File: config.mk
export PLATFORM = ihp-sg13g2
export DESIGN_NAME = elastic_pipe_reg
export DESIGN_NICKNAME = d
export VERILOG_FILES = /design/src/rtl/elastic_pipe_reg.sv
export SDC_FILE = /design/constraint.sdc
export NUM_CORES = 1
export LEC_CHECK = 0
export ABC_CLOCK_PERIOD_IN_PS = 2900
export BUFFER_PORTS_ARGS = -buffer_cell sg13g2_buf_4
export CAP_MARGIN = 20
export CORE_MARGIN = 30
export CORE_UTILIZATION = 45
export DETAILED_ROUTE_END_ITERATION = 12
export PLACE_DENSITY = 0.65
export SLEW_MARGIN = 20
export SYNTH_ARGS = -nofsm -noshare
export SYNTH_HDL_FRONTEND = slang
export SYNTH_SLANG_ARGS = --single-unit
export TNS_END_PERCENT = 30
File: constraint.sdc
create_clock -name clk -period 2.9 [get_ports clk]
set_input_delay 0.58 -clock clk [delete_from_list [all_inputs] [get_ports clk]]
set_output_delay 0.58 -clock clk [all_outputs]
set_load 0.01 [all_outputs]
File: src/rtl/elastic_pipe_reg.sv
// Elastic pipeline register: a DEPTH-entry circular FIFO between core stages
// with valid/ready on both sides, flush-to-NOP and an almost-full hint.
module elastic_pipe_reg #(
    parameter int               WIDTH     = 32,
    parameter int               DEPTH     = 2,
    parameter logic [WIDTH-1:0] NOP       = '0,
    parameter int               AF_LEVEL  = DEPTH - 1,
    parameter bit               PASS_FULL = 1'b0,
    localparam int              CW        = $clog2(DEPTH + 1)
) (
    input  logic             clk,
    input  logic             reset,
    input  logic             flush,
    input  logic             in_valid,
    output logic             in_ready,
    input  logic [WIDTH-1:0] in_data,
    output logic             out_valid,
    input  logic             out_ready,
    output logic [WIDTH-1:0] out_data,
    output logic [CW-1:0]    count,
    output logic             almost_full
);

    localparam int PW = (DEPTH > 1) ? $clog2(DEPTH) : 1;

    // Handshake: a beat transfers on a side only in a cycle where both its
    // valid and ready are high at the rising edge; ready never waits on valid.
    logic [WIDTH-1:0] mem_q [DEPTH];
    logic [PW-1:0]    rd_ptr_q, rd_ptr_d;
    logic [PW-1:0]    wr_ptr_q, wr_ptr_d;
    logic [CW-1:0]    count_q, count_d;
    logic             push, pop;

    assign in_ready    = (count_q < CW'(DEPTH)) || (PASS_FULL && out_ready);
    assign out_valid   = (count_q != '0);
    assign out_data    = out_valid ? mem_q[rd_ptr_q] : NOP;
    assign count       = count_q;
    assign almost_full = (int'(count_q) >= AF_LEVEL);

    assign push = in_valid && in_ready;
    assign pop  = out_valid && out_ready;

    function automatic logic [PW-1:0] ptr_inc(input logic [PW-1:0] p);
        return (p == PW'(DEPTH - 1)) ? '0 : p + PW'(1);
    endfunction

    always_comb begin
        count_d  = count_q;
        rd_ptr_d = rd_ptr_q;
        wr_ptr_d = wr_ptr_q;
        if (flush) begin
            // A pop completing this cycle is still seen downstream; nothing survives.
            count_d  = '0;
            rd_ptr_d = '0;
            wr_ptr_d = '0;
        end else begin
            count_d = count_q + CW'(push) - CW'(pop);
            if (push) wr_ptr_d = ptr_inc(wr_ptr_q);
            if (pop)  rd_ptr_d = ptr_inc(rd_ptr_q);
        end
    end

    always_ff @(posedge clk) begin
        if (reset) begin
            count_q  <= '0;
            rd_ptr_q <= '0;
            wr_ptr_q <= '0;
        end else begin
            count_q  <= count_d;
            rd_ptr_q <= rd_ptr_d;
            wr_ptr_q <= wr_ptr_d;
        end
    end

    always_ff @(posedge clk) begin
        if (push && !flush && !reset) mem_q[wr_ptr_q] <= in_data;
    end

    // Upstream must hold its payload while stalled (unless it flushes it away).
    a_in_data_stable : assert property (
        @(posedge clk) disable iff (reset)
        (in_valid && !in_ready && !flush) |=> (!in_valid || $stable(in_data))
    );

endmodule

# Yosys cells after proc, flatten, opt, wreduce, memory -nomap -nowiden

Memory sizes are Yosys's and may differ from the RTL's. A register that Yosys moved wholly into a read port is not among the register bits.
Cells that the tools add are included.

Input port bits: 37
Logic and storage cells: 25
Bits in writable memories: 64
Output and inout port bits: 37
Memories: 1
Register bits: 4

Reductions and logical operators: 8
Magnitude comparators: 2
Muxes and demuxes: 7
Add/subtract/negate cells: 4

Memories:

| name  | words | bits a word | read ports | clocked after memory_dff | write ports | RTL line | source |
|---|---|---|---|---|---|---|---|
| mem_q | 2     | 32          | 1          | 1                        | 1           | 28       | `logic [WIDTH-1:0] mem_q [DEPTH];` |

Operators with widths:

| operator                                                              | number |
|---|---|
| 32-bit two-way mux                                                    | 1 |
| 1-bit two-way mux                                                     | 6 |
| 1-bit logical AND                                                     | 4 |
| 1-bit adder, second input constant                                    | 2 |
| 2-bit by 1-bit adder with 2-bit output                                | 1 |
| 2-bit by 1-bit >= comparator with 1-bit output, second input constant | 1 |
| 1-bit zero test                                                       | 2 |
| 2-bit < comparator, second input constant                             | 1 |
| 2-bit nonzero test                                                    | 1 |
| 2-bit OR reduction                                                    | 1 |
| 2-bit by 1-bit subtractor with 2-bit output                           | 1 |

# Depth between registers and ports, before layout

Gate-level depths: netlist (run 1).

Depth after elaboration: 6
Mapped depth: 5
Depth with buffers taken out: 3

# Worst setup path after synthesis (run 1)

No wires, ideal clock.

Path type: input-to-reg
Start: in flush
End: mem mem_q[0][0]
Required time: 2,778 ps
Arrival: 1,290 ps
Path buffers: 2
Stages: 5
Setup slack: 1,489 ps
Setup time: 122 ps
Cell sequence: or2_1 > buf_4 > nor3_2 > buf_8 > mux2_1

Longest elaborated chain between the ends: 5

RTL lines:

| what                                    | RTL line | source |
|---|---|---|
| start, declared                         | 13       | `input logic flush,` |
| 1-bit zero test                         | 76       | `if (push && !flush && !reset) mem_q[wr_ptr_q] <= in_data;` |
| 1-bit logical AND (2 in a row)          | 76       |  |
| 1-bit two-way mux                       | 76       |  |
| 1-bit two-way mux (not written as such) | 76       |  |
| end, declared                           | 28       |  |

No other way between the ends.

# Final worst setup path (run 1)

Start: reg count_q[0] (netlist: count[0])
End: out out_data[26]

Longest elaborated chain between the ends: 2

RTL lines:

| what                   | RTL line | source |
|---|---|---|
| start, declared        | 31       | `logic [CW-1:0] count_q, count_d;` |
| start signal, assigned | 69       | `count_q <= count_d;` |
| 2-bit nonzero test     | 35       | `assign out_valid = (count_q != '0);` |
| 32-bit two-way mux     | 36       | `assign out_data = out_valid ? mem_q[rd_ptr_q] : NOP;` |
| end, declared          | 19       | `output logic [WIDTH-1:0] out_data,` |

No other way between the ends.

==> results.sh, run 1 <==
export IMPL_syn_to_final_growth_pct=33.72
export IMPL_avgRoutedWirePerCell_um=24.17
export IMPL_core_um2=12420
export IMPL_dpl_cell_count=418
export IMPL_synth_cell_types=22
export IMPL_drt_initial_drc_count=80
export IMPL_final_nets=474
export IMPL_start_kind="register"
export IMPL_ios=74
export IMPL_post_route_drc_count=0
export IMPL_reg2reg_setup_slack_ns=1.31
export IMPL_violations="fanout limit"
export IMPL_cts_max_path_buffers=2
export IMPL_numCtsBuffers=17
export IMPL_path_cells="nor2_1 -> buf_1 -> buf_1 -> a21oi_1 -> buf_4"
export IMPL_rows=29
export IMPL_report_final_slew_viol_count=0
export IMPL_cts_resized=0
export IMPL_finalClockSkew_ns=0.003216
export IMPL_required_ns=2.32
export IMPL_endpoint_kind="primary output"
export IMPL_cts_hold_fix_buffers=0
export IMPL_slowest_delay_ns=0.24
export IMPL_antenna_found_initial=0
export IMPL_synthFlopType="dfrbpq_1"
export IMPL_cts_tree="built"
export IMPL_maxCapViolCount=0
export IMPL_drt_wl_total_um=10780
export IMPL_power_density_nw_per_um2=328.7
export IMPL_grt_first_pass_wirelength_um=16680
export IMPL_die_area_um2=30130
export IMPL_n_tap_cell=0
export IMPL_first_global_vias=2489
export IMPL_cts_root_buf="buf_4"
export IMPL_synthesis_area_um2=5806
export IMPL_post_route_util_pct=62.52
export IMPL_min_period_over_period_pct=68.95
export IMPL_period_needed_ns=1.999
export IMPL_final_cells=446
export IMPL_start_util_pct=46.76
export IMPL_clk_latency_ns=0.33
export IMPL_layout_setup_ws_ns=0.9005
export IMPL_hp_class="reg -> reg"
export IMPL_seq_area_frac_synth_pct=58.22
export IMPL_gr_total_overflow=0
export IMPL_critical_path_class="reg -> out"
export IMPL_htreeDepth=4
export IMPL_path_max_fanout=8
export IMPL_ant_nets=0
export IMPL_rsz0062_at_grt="no"
export IMPL_timing_final_setup_violations=0
export IMPL_syn_avg_cell_area_um2=21.27
export IMPL_drive_above_1_share_pct=21.30
export IMPL_dp_hpwl_um=8765
export IMPL_cts_sinks=69
export IMPL_ys_warn_count=1
export IMPL_worst_slew_pin_slew_ns=0.4218
export IMPL_setup_tns_final_ns=0
export IMPL_gp_congestion=0.5127
export IMPL_fp_dieH_um=173.6
export IMPL_clkSlewWorstSetupHoldPaths_ns=0.03
export IMPL_io_buffers=73
export IMPL_cp_arrival_ns=1.42
export IMPL_power_mw=2.552
export IMPL_first_pass_iters=4
export IMPL_ir_drop_mv=3.381
export IMPL_diodes=0
export IMPL_p_leak_nw=343.0
export IMPL_vias_per_cell=4.935
export IMPL_grt_max_degree=17
export IMPL_layout_common_cells="buf_4 (74), dfrbpq_1 (69), tiehi (69)"
export IMPL_nFillCells=640
export IMPL_slew_headroom_pct=83.18
export IMPL_final_hold_violation_count=0
export IMPL_track_usage_pct=5.002
export IMPL_die_w_um=173.6
export IMPL_crit_top_cell="buf_1"
export IMPL_post_cts_setup_buffers=0
export IMPL_ys_ff_latch=69
export IMPL_max_freq_mhz=500.1
export IMPL_status="finished with violations"
export IMPL_final_common_cell="buf_4"
export IMPL_place_ws_ns=0.9398
export IMPL_synthCells=273
export IMPL_drv_fanout=1
export IMPL_via_count=2201
export IMPL_cp_slowest_cell="nor2_1"
-- layout make-up --
class / count / area [µm²] / area share [%]
Clock buffer: 17 / 391.9 / 5.048
Clock inverter: 11 / 59.88 / 0.7712
Inverter: 2 / 10.89 / 0.1402
Multi-Input combinational cell: 182 / 2192 / 28.23
Sequential cell: 69 / 3380 / 43.54
Tie cell: 69 / 500.8 / 6.450
Timing Repair Buffer: 96 / 1228 / 15.82
-- metal layers --
layer   vias to the layer above  track usage, %  routed length (µm)
Metal1                     1248               -                   -
Metal2                      941           12.51                5931
Metal3                       12           7.985                4792
Metal4                        0               0                  56
Metal5                        -               0                   0
-- synthesized netlist by cell type (2+ instances only) --
| cell | count | area share (%) |
|---|---|---|
| nor2b_1 | 3 | 0.47 |
| buf_8 | 3 | 1.2 |
| dfrbpq_1 | 69 | 58 |
| o21ai_1 | 3 | 0.47 |
| buf_1 | 12 | 1.5 |
| a21oi_1 | 34 | 5.3 |
| mux2_2 | 2 | 0.69 |
| nand2b_1 | 32 | 5.0 |
| inv_1 | 2 | 0.19 |
| nand2_1 | 33 | 4.1 |
| nor2_1 | 5 | 0.63 |
| mux2_1 | 62 | 19 |
| buf_4 | 4 | 1.0 |
-- state kept, by name (all words and copies together), names as in the netlist, named ones only --
name,cells
rd_ptr_q,1
count,2
wr_ptr_q,1
mem_q,64
-- path summary, 6_finish.rpt --
kind,startpoint,to,depth (start not counted)
setup / recovery,count[0],out_data[26],5
setup reg to reg,count[1],mem_q[1][20],6
hold reg to reg,mem_q[0][31],mem_q[0][31],1
hold / removal,mem_q[0][31],mem_q[0][31],1
-- worst max-delay path, delay by kind of cell (launching register included) --
kind	cells	cell delay (ns)
buffers and inverters	3	0.54
and+or+nand+nor	1	0.24
DFF	1	0.23
AOI/OAI and AO/OA	1	0.08
-- where the power goes --
part | switching [mW] | internal, mW
clock network | 0.264 | 0.426
registers | 0.0639 | 1.54
logic | 0.0939 | 0.169
-- cells by family after synthesis --
| kind of cell | after synthesis | synth area share (%) |
|---|---|---|
| AOI/OAI and AO/OA | 38 | 5.968 |
| DFF | 69 | 58.22 |
| other | 1 | 0.1250 |
| xor gates and xnor gates | 2 | 0.5000 |
| and+or+nand+nor | 78 | 11.22 |
| muxes | 64 | 20.06 |
| buffers and inverters | 21 | 3.906 |
-- stage by stage --
| step | hold slack (ns) | instance area [µm²] |
|---|---|---|
| finish | 0.3174 | 7764 |
| global route | 0.3259 | 7764 |
| CTS | 0.3204 | 7764 |
| detailed placement | 0.3098 | 7312 |
| global placement | 0.3085 | 7312 |
| floorplan | 0.2992 | 6300 |
Power figures use the tool's default switching activity.
==> run 2: changes to the inputs <==
--- a/config.mk
+++ b/config.mk
@@ -5,7 +5,7 @@
 export SDC_FILE = /design/constraint.sdc
 export NUM_CORES = 1
 export LEC_CHECK = 0
-export ABC_CLOCK_PERIOD_IN_PS = 2900
+export ABC_CLOCK_PERIOD_IN_PS = 1850
 export BUFFER_PORTS_ARGS = -buffer_cell sg13g2_buf_4
 export CAP_MARGIN = 20
 export CORE_MARGIN = 30
==> constraint.sdc (replaced) <==
create_clock -name clk -period 1.85 [get_ports clk]
set_input_delay 0.37 -clock clk [delete_from_list [all_inputs] [get_ports clk]]
set_output_delay 0.37 -clock clk [all_outputs]
set_load 0.01 [all_outputs]
==> results.sh, run 2 (synthesis results as in run 1) <==
export IMPL_die_w_um=173.6
export IMPL_post_route_drc_count=0
export IMPL_cp_arrival_ns=1.21
export IMPL_place_ws_ns=0.4085
export IMPL_final_nets=482
export IMPL_endpoint_kind="primary output"
export IMPL_ir_drop_mv=5.981
export IMPL_ios=74
export IMPL_max_freq_mhz=632.6
export IMPL_min_period_over_period_pct=85.45
export IMPL_gp_congestion=0.5069
export IMPL_numCtsBuffers=17
export IMPL_via_count=2212
export IMPL_start_util_pct=46.76
export IMPL_dp_hpwl_um=8750
export IMPL_clkSlewWorstSetupHoldPaths_ns=0.04
export IMPL_vias_per_cell=4.872
export IMPL_cts_root_buf="buf_4"
export IMPL_final_cells=454
export IMPL_drt_initial_drc_count=66
export IMPL_power_mw=4.010
export IMPL_diodes=0
export IMPL_first_global_vias=2519
export IMPL_rows=29
export IMPL_slew_headroom_pct=89.72
export IMPL_track_usage_pct=5.056
export IMPL_violations="fanout limit"
export IMPL_critical_path_class="reg -> out"
export IMPL_worst_r2r_cell_count=5
export IMPL_power_density_nw_per_um2=511.1
export IMPL_cts_max_path_buffers=2
export IMPL_die_area_um2=30130
export IMPL_setup_tns_final_ns=0
export IMPL_post_route_util_pct=63.18
export IMPL_cts_sinks=69
export IMPL_antenna_found_initial=0
export IMPL_gr_total_overflow=0
export IMPL_cts_hold_fix_buffers=0
export IMPL_final_hold_violation_count=0
export IMPL_ant_nets=0
export IMPL_path_max_fanout=8
export IMPL_report_final_slew_viol_count=0
export IMPL_fp_dieH_um=173.6
export IMPL_drv_fanout=1
export IMPL_drive_above_1_share_pct=22.25
export IMPL_first_pass_iters=4
export IMPL_nFillCells=634
export IMPL_avgRoutedWirePerCell_um=23.80
export IMPL_rsz0062_at_grt="no"
export IMPL_p_leak_nw=338.6
export IMPL_final_common_cell="buf_4"
export IMPL_timing_final_setup_violations=0
export IMPL_layout_setup_ws_ns=0.2693
export IMPL_status="finished with violations"
export IMPL_largest_reg_flops=64
export IMPL_maxCapViolCount=0
export IMPL_required_ns=1.48
export IMPL_period_needed_ns=1.581
export IMPL_io_buffers=73
export IMPL_hold_path_depth=2
export IMPL_htreeDepth=4
export IMPL_core_um2=12420
export IMPL_clk_latency_ns=0.33
export IMPL_hp_class="in -> reg"
export IMPL_grt_max_degree=17
export IMPL_cts_tree="built"
export IMPL_worst_slew_pin_slew_ns=0.2579
export IMPL_finalClockSkew_ns=0.003724
export IMPL_n_tap_cell=0
export IMPL_layout_common_cells="buf_4 (76), dfrbpq_1 (69), tiehi (69)"
export IMPL_start_kind="register"
export IMPL_dpl_cell_count=426
export IMPL_grt_first_pass_wirelength_um=16810
export IMPL_syn_to_final_growth_pct=35.13
export IMPL_regMostFlops="mem_q"
export IMPL_drt_wl_total_um=10810
export IMPL_reg2reg_setup_slack_ns=0.59
run 2: changes by cell type in the layout (fill, tap and decap cells not counted), sizes merged:
cell,previous run,this run
buf,113,121
run 2: final cells by class:
class                   count  area (µm²)  area share, %
clock buffers              17       391.9          4.995
clock inverters            11       59.88         0.7632
inverters                   2       10.89         0.1388
multi-input cells         182        2195          27.98
flip-flops and latches     69        3380          43.09
tie cells                  69       500.8          6.383
repair buffers            104        1306          16.65
run 2: power breakdown:
part           switching, mW  total, mW  internal [mW]
clock network          0.423       1.09          0.669
logic                  0.144      0.413          0.269
registers             0.0990       2.51           2.41
run 2: layer usage:
layer | vias up | track usage, % | wire length [µm]
Metal1 | 1261 | - | -
Metal5 | - | 0 | 0
Metal2 | 945 | 12.54 | 5877
Metal3 | 6 | 8.154 | 4902
Metal4 | 0 | 0 | 26
run 2: repair_timing:
item,4_1_cts,5_1_grt
setup buffers,0,0
setup endpoints to repair,0,28
endpoints found under the hold margin,0,0
gates resized for setup,0,1
run 2: stage by stage:
| step | hold slack, ns | area [µm²] |
|---|---|---|
| final | 0.2271 | 7845 |
| after global routing | 0.1967 | 7845 |
| after CTS | 0.2169 | 7842 |
| after detailed placement | 0.3099 | 7390 |
| after global placement | 0.3085 | 7390 |
| after floorplan | 0.2992 | 6300 |
run 2: path summary, 6_finish.rpt:
kind,start,to
worst min register to register,mem_q[0][10],mem_q[0][10]
worst max-delay path,register,out_data[9]
worst max register to register,count[1],mem_q[1][5]
worst min-delay path,in_data[30],mem_q[0][30]
run 2: worst max-delay path, stage by stage (launching register included):
cell	delay [ns]
dfrbpq_1	0.24
buf_1	0.17
buf_1	0.17
nand2_1	0.07
a21oi_1	0.10
buf_4	0.12
==> run 3: changes to the inputs <==
--- a/config.mk
+++ b/config.mk
@@ -8,6 +8,7 @@
 export ABC_CLOCK_PERIOD_IN_PS = 1850
 export BUFFER_PORTS_ARGS = -buffer_cell sg13g2_buf_4
 export CAP_MARGIN = 20
+export CORE_ASPECT_RATIO = 0.9
 export CORE_MARGIN = 30
 export CORE_UTILIZATION = 45
 export DETAILED_ROUTE_END_ITERATION = 12
==> results.sh, run 3 (synthesis results as in run 1) <==
export IMPL_worst_r2r_cell_count=5
export IMPL_critical_path_class="reg -> out"
export IMPL_metal3_usage_pct=8.706
export IMPL_grt_first_pass_wirelength_um=16540
export IMPL_intPower_mw=3.341
export IMPL_hp_class="in -> reg"
export IMPL_largest_reg_flops=64
export IMPL_post_route_drc_count=0
export IMPL_drv_fanout=1
export IMPL_cts_max_path_buffers=2
export IMPL_clkSlewWorstSetupHoldPaths_ns=0.03
export IMPL_vias_per_cell=4.949
export IMPL_required_ns=1.48
export IMPL_ios=74
export IMPL_grtUsagemetal4_pct=0
export IMPL_drt_wl_total_um=10710
export IMPL_clk_latency_ns=0.33
export IMPL_first_global_vias=2488
export IMPL_io_buffers=73
export IMPL_core_um2=12600
export IMPL_timing_final_setup_violations=0
export IMPL_drive_above_1_share_pct=22.57
export IMPL_layout_common_cells="buf_4 (77), dfrbpq_1 (69), tiehi (69)"
export IMPL_syn_to_final_growth_pct=34.97
export IMPL_cts_root_buf="buf_4"
export IMPL_setup_tns_final_ns=0
export IMPL_grt_busiest_layer="Metal2"
export IMPL_rows=28
export IMPL_power_density_nw_per_um2=510.5
export IMPL_ant_nets=0
export IMPL_grt_use_metal2_pct=11.80
export IMPL_final_common_cell="buf_4"
export IMPL_cts_sinks=69
export IMPL_status="finished with violations"
export IMPL_combPwrFrac_pct=10.4
export IMPL_rsz0062_at_grt="no"
export IMPL_path_max_fanout=8
export IMPL_drt_initial_drc_count=125
export IMPL_max_freq_mhz=606.5
export IMPL_cts_hold_fix_buffers=0
export IMPL_n_tap_cell=0
export IMPL_antenna_found_initial=0
export IMPL_period_needed_ns=1.649
export IMPL_die_w_um=179.7
export IMPL_final_nets=480
export IMPL_final_hold_violation_count=0
export IMPL_finalClockSkew_ns=0.004525
export IMPL_r2r_start="count[1]"
export IMPL_cts_resized=0
export IMPL_fp_dieH_um=167.8
export IMPL_gp_congestion=0.5232
export IMPL_clkPwrFrac_pct=27.0
export IMPL_grt_max_degree=17
export IMPL_p_leak_nw=351.6
export IMPL_track_usage_pct=5.059
export IMPL_crit_end="out_data[21]"
export IMPL_ir_drop_mv=7.212
export IMPL_endpoint_kind="primary output"
export IMPL_via_count=2237
export IMPL_start_kind="register"
export IMPL_die_area_um2=30150
export IMPL_min_period_over_period_pct=89.13
export IMPL_maxCapViolCount=0
export IMPL_avgRoutedWirePerCell_um=23.69
export IMPL_cts_tree="built"
export IMPL_post_cts_setup_buffers=0
export IMPL_gr_total_overflow=0
export IMPL_start_util_pct=46.08
export IMPL_power_frac_seq_pct=62.6
export IMPL_slew_headroom_pct=86.45
export IMPL_nFillCells=651
export IMPL_regMostFlops="mem_q"
export IMPL_violations="fanout limit"
export IMPL_numCtsBuffers=17
export IMPL_reg2reg_setup_slack_ns=0.56
export IMPL_first_pass_iters=4
export IMPL_final_cells=452
export IMPL_dpl_cell_count=424
export IMPL_critPathLaunch="count[0]"
export IMPL_cp_arrival_ns=1.28
export IMPL_reg2reg_to="mem_q[1][4]"
export IMPL_dp_hpwl_um=8619
export IMPL_report_final_slew_viol_count=0
export IMPL_switchingPower_mw=0.6589
export IMPL_diodes=0
export IMPL_switching_share_pct=16.47
export IMPL_htreeDepth=4
export IMPL_worst_slew_pin_slew_ns=0.3396
run 3: cell count changes in the layout (fill, tap and decap cells not counted), sizes merged:
cell,previous run,this run
buf,121,119
run 3: metrics by stage:
step | utilization, % | total power [mW] | hold WS [ns] | setup WS [ns] | instance area (µm²)
2_1_floorplan | - | 2.765 | 0.2992 | 0.6486 | 6300
4_1_cts | 62.20 | 4.036 | 0.2156 | 0.1513 | 7836
3_5_place_dp | 58.61 | 2.943 | 0.3100 | 0.3896 | 7385
3_3_place_gp | 58.61 | 2.930 | 0.3085 | 0.4278 | 7385
6_report | 62.20 | 4.001 | 0.2354 | 0.2011 | 7836
5_1_grt | 62.20 | 4.162 | 0.1933 | 0.03860 | 7836
run 3: routing by layer:
metal	vias up	share of wire, %	wire length [µm]
Metal1	1262	-	-
Metal2	967	53	5655
Metal3	8	47	5013
Metal4	0	0.39	42
Metal5	-	0	0
run 3: how the worst min path moves through the flow:
stage | start | end | slack (ns) | cells after the start
floorplan | mem_q[0][0] | mem_q[0][0] | 0.30 | 1
global placement | mem_q[0][20] | mem_q[0][20] | 0.31 | 1
detailed placement | mem_q[1][30] | mem_q[1][30] | 0.31 | 1
CTS | in_data[7] | mem_q[0][7] | 0.22 | 2
global route | in_data[26] | mem_q[0][26] | 0.19 | 2
finish | in_data[7] | mem_q[0][7] | 0.24 | 2
run 3: layout make-up:
| cell class | count | area (µm²) | share of cell area [%] |
|---|---|---|---|
| clock buffers | 17 | 391.9 | 5.001 |
| multi-input cells | 182 | 2192 | 27.97 |
| inverters | 2 | 10.89 | 0.1389 |
| tie cells | 69 | 500.8 | 6.390 |
| clock inverters | 11 | 59.88 | 0.7641 |
| repair buffers | 102 | 1301 | 16.60 |
| flip-flops and latches | 69 | 3380 | 43.14 |
run 3: worst max-delay path: stages (launching register included):
cell      delay, ns
dfrbpq_1       0.22
nor2_1         0.22
buf_2          0.20
buf_2          0.16
a21oi_1        0.07
buf_4          0.09
run 3: power groups by stage:
stage	clock network, mW	registers (mW)	logic [mW]
after detailed placement	0	2.53	0.416
after floorplan	0	2.49	0.274
after global placement	0	2.52	0.408
final	1.08	2.51	0.414
after CTS	1.11	2.51	0.421
after global routing	1.17	2.53	0.462
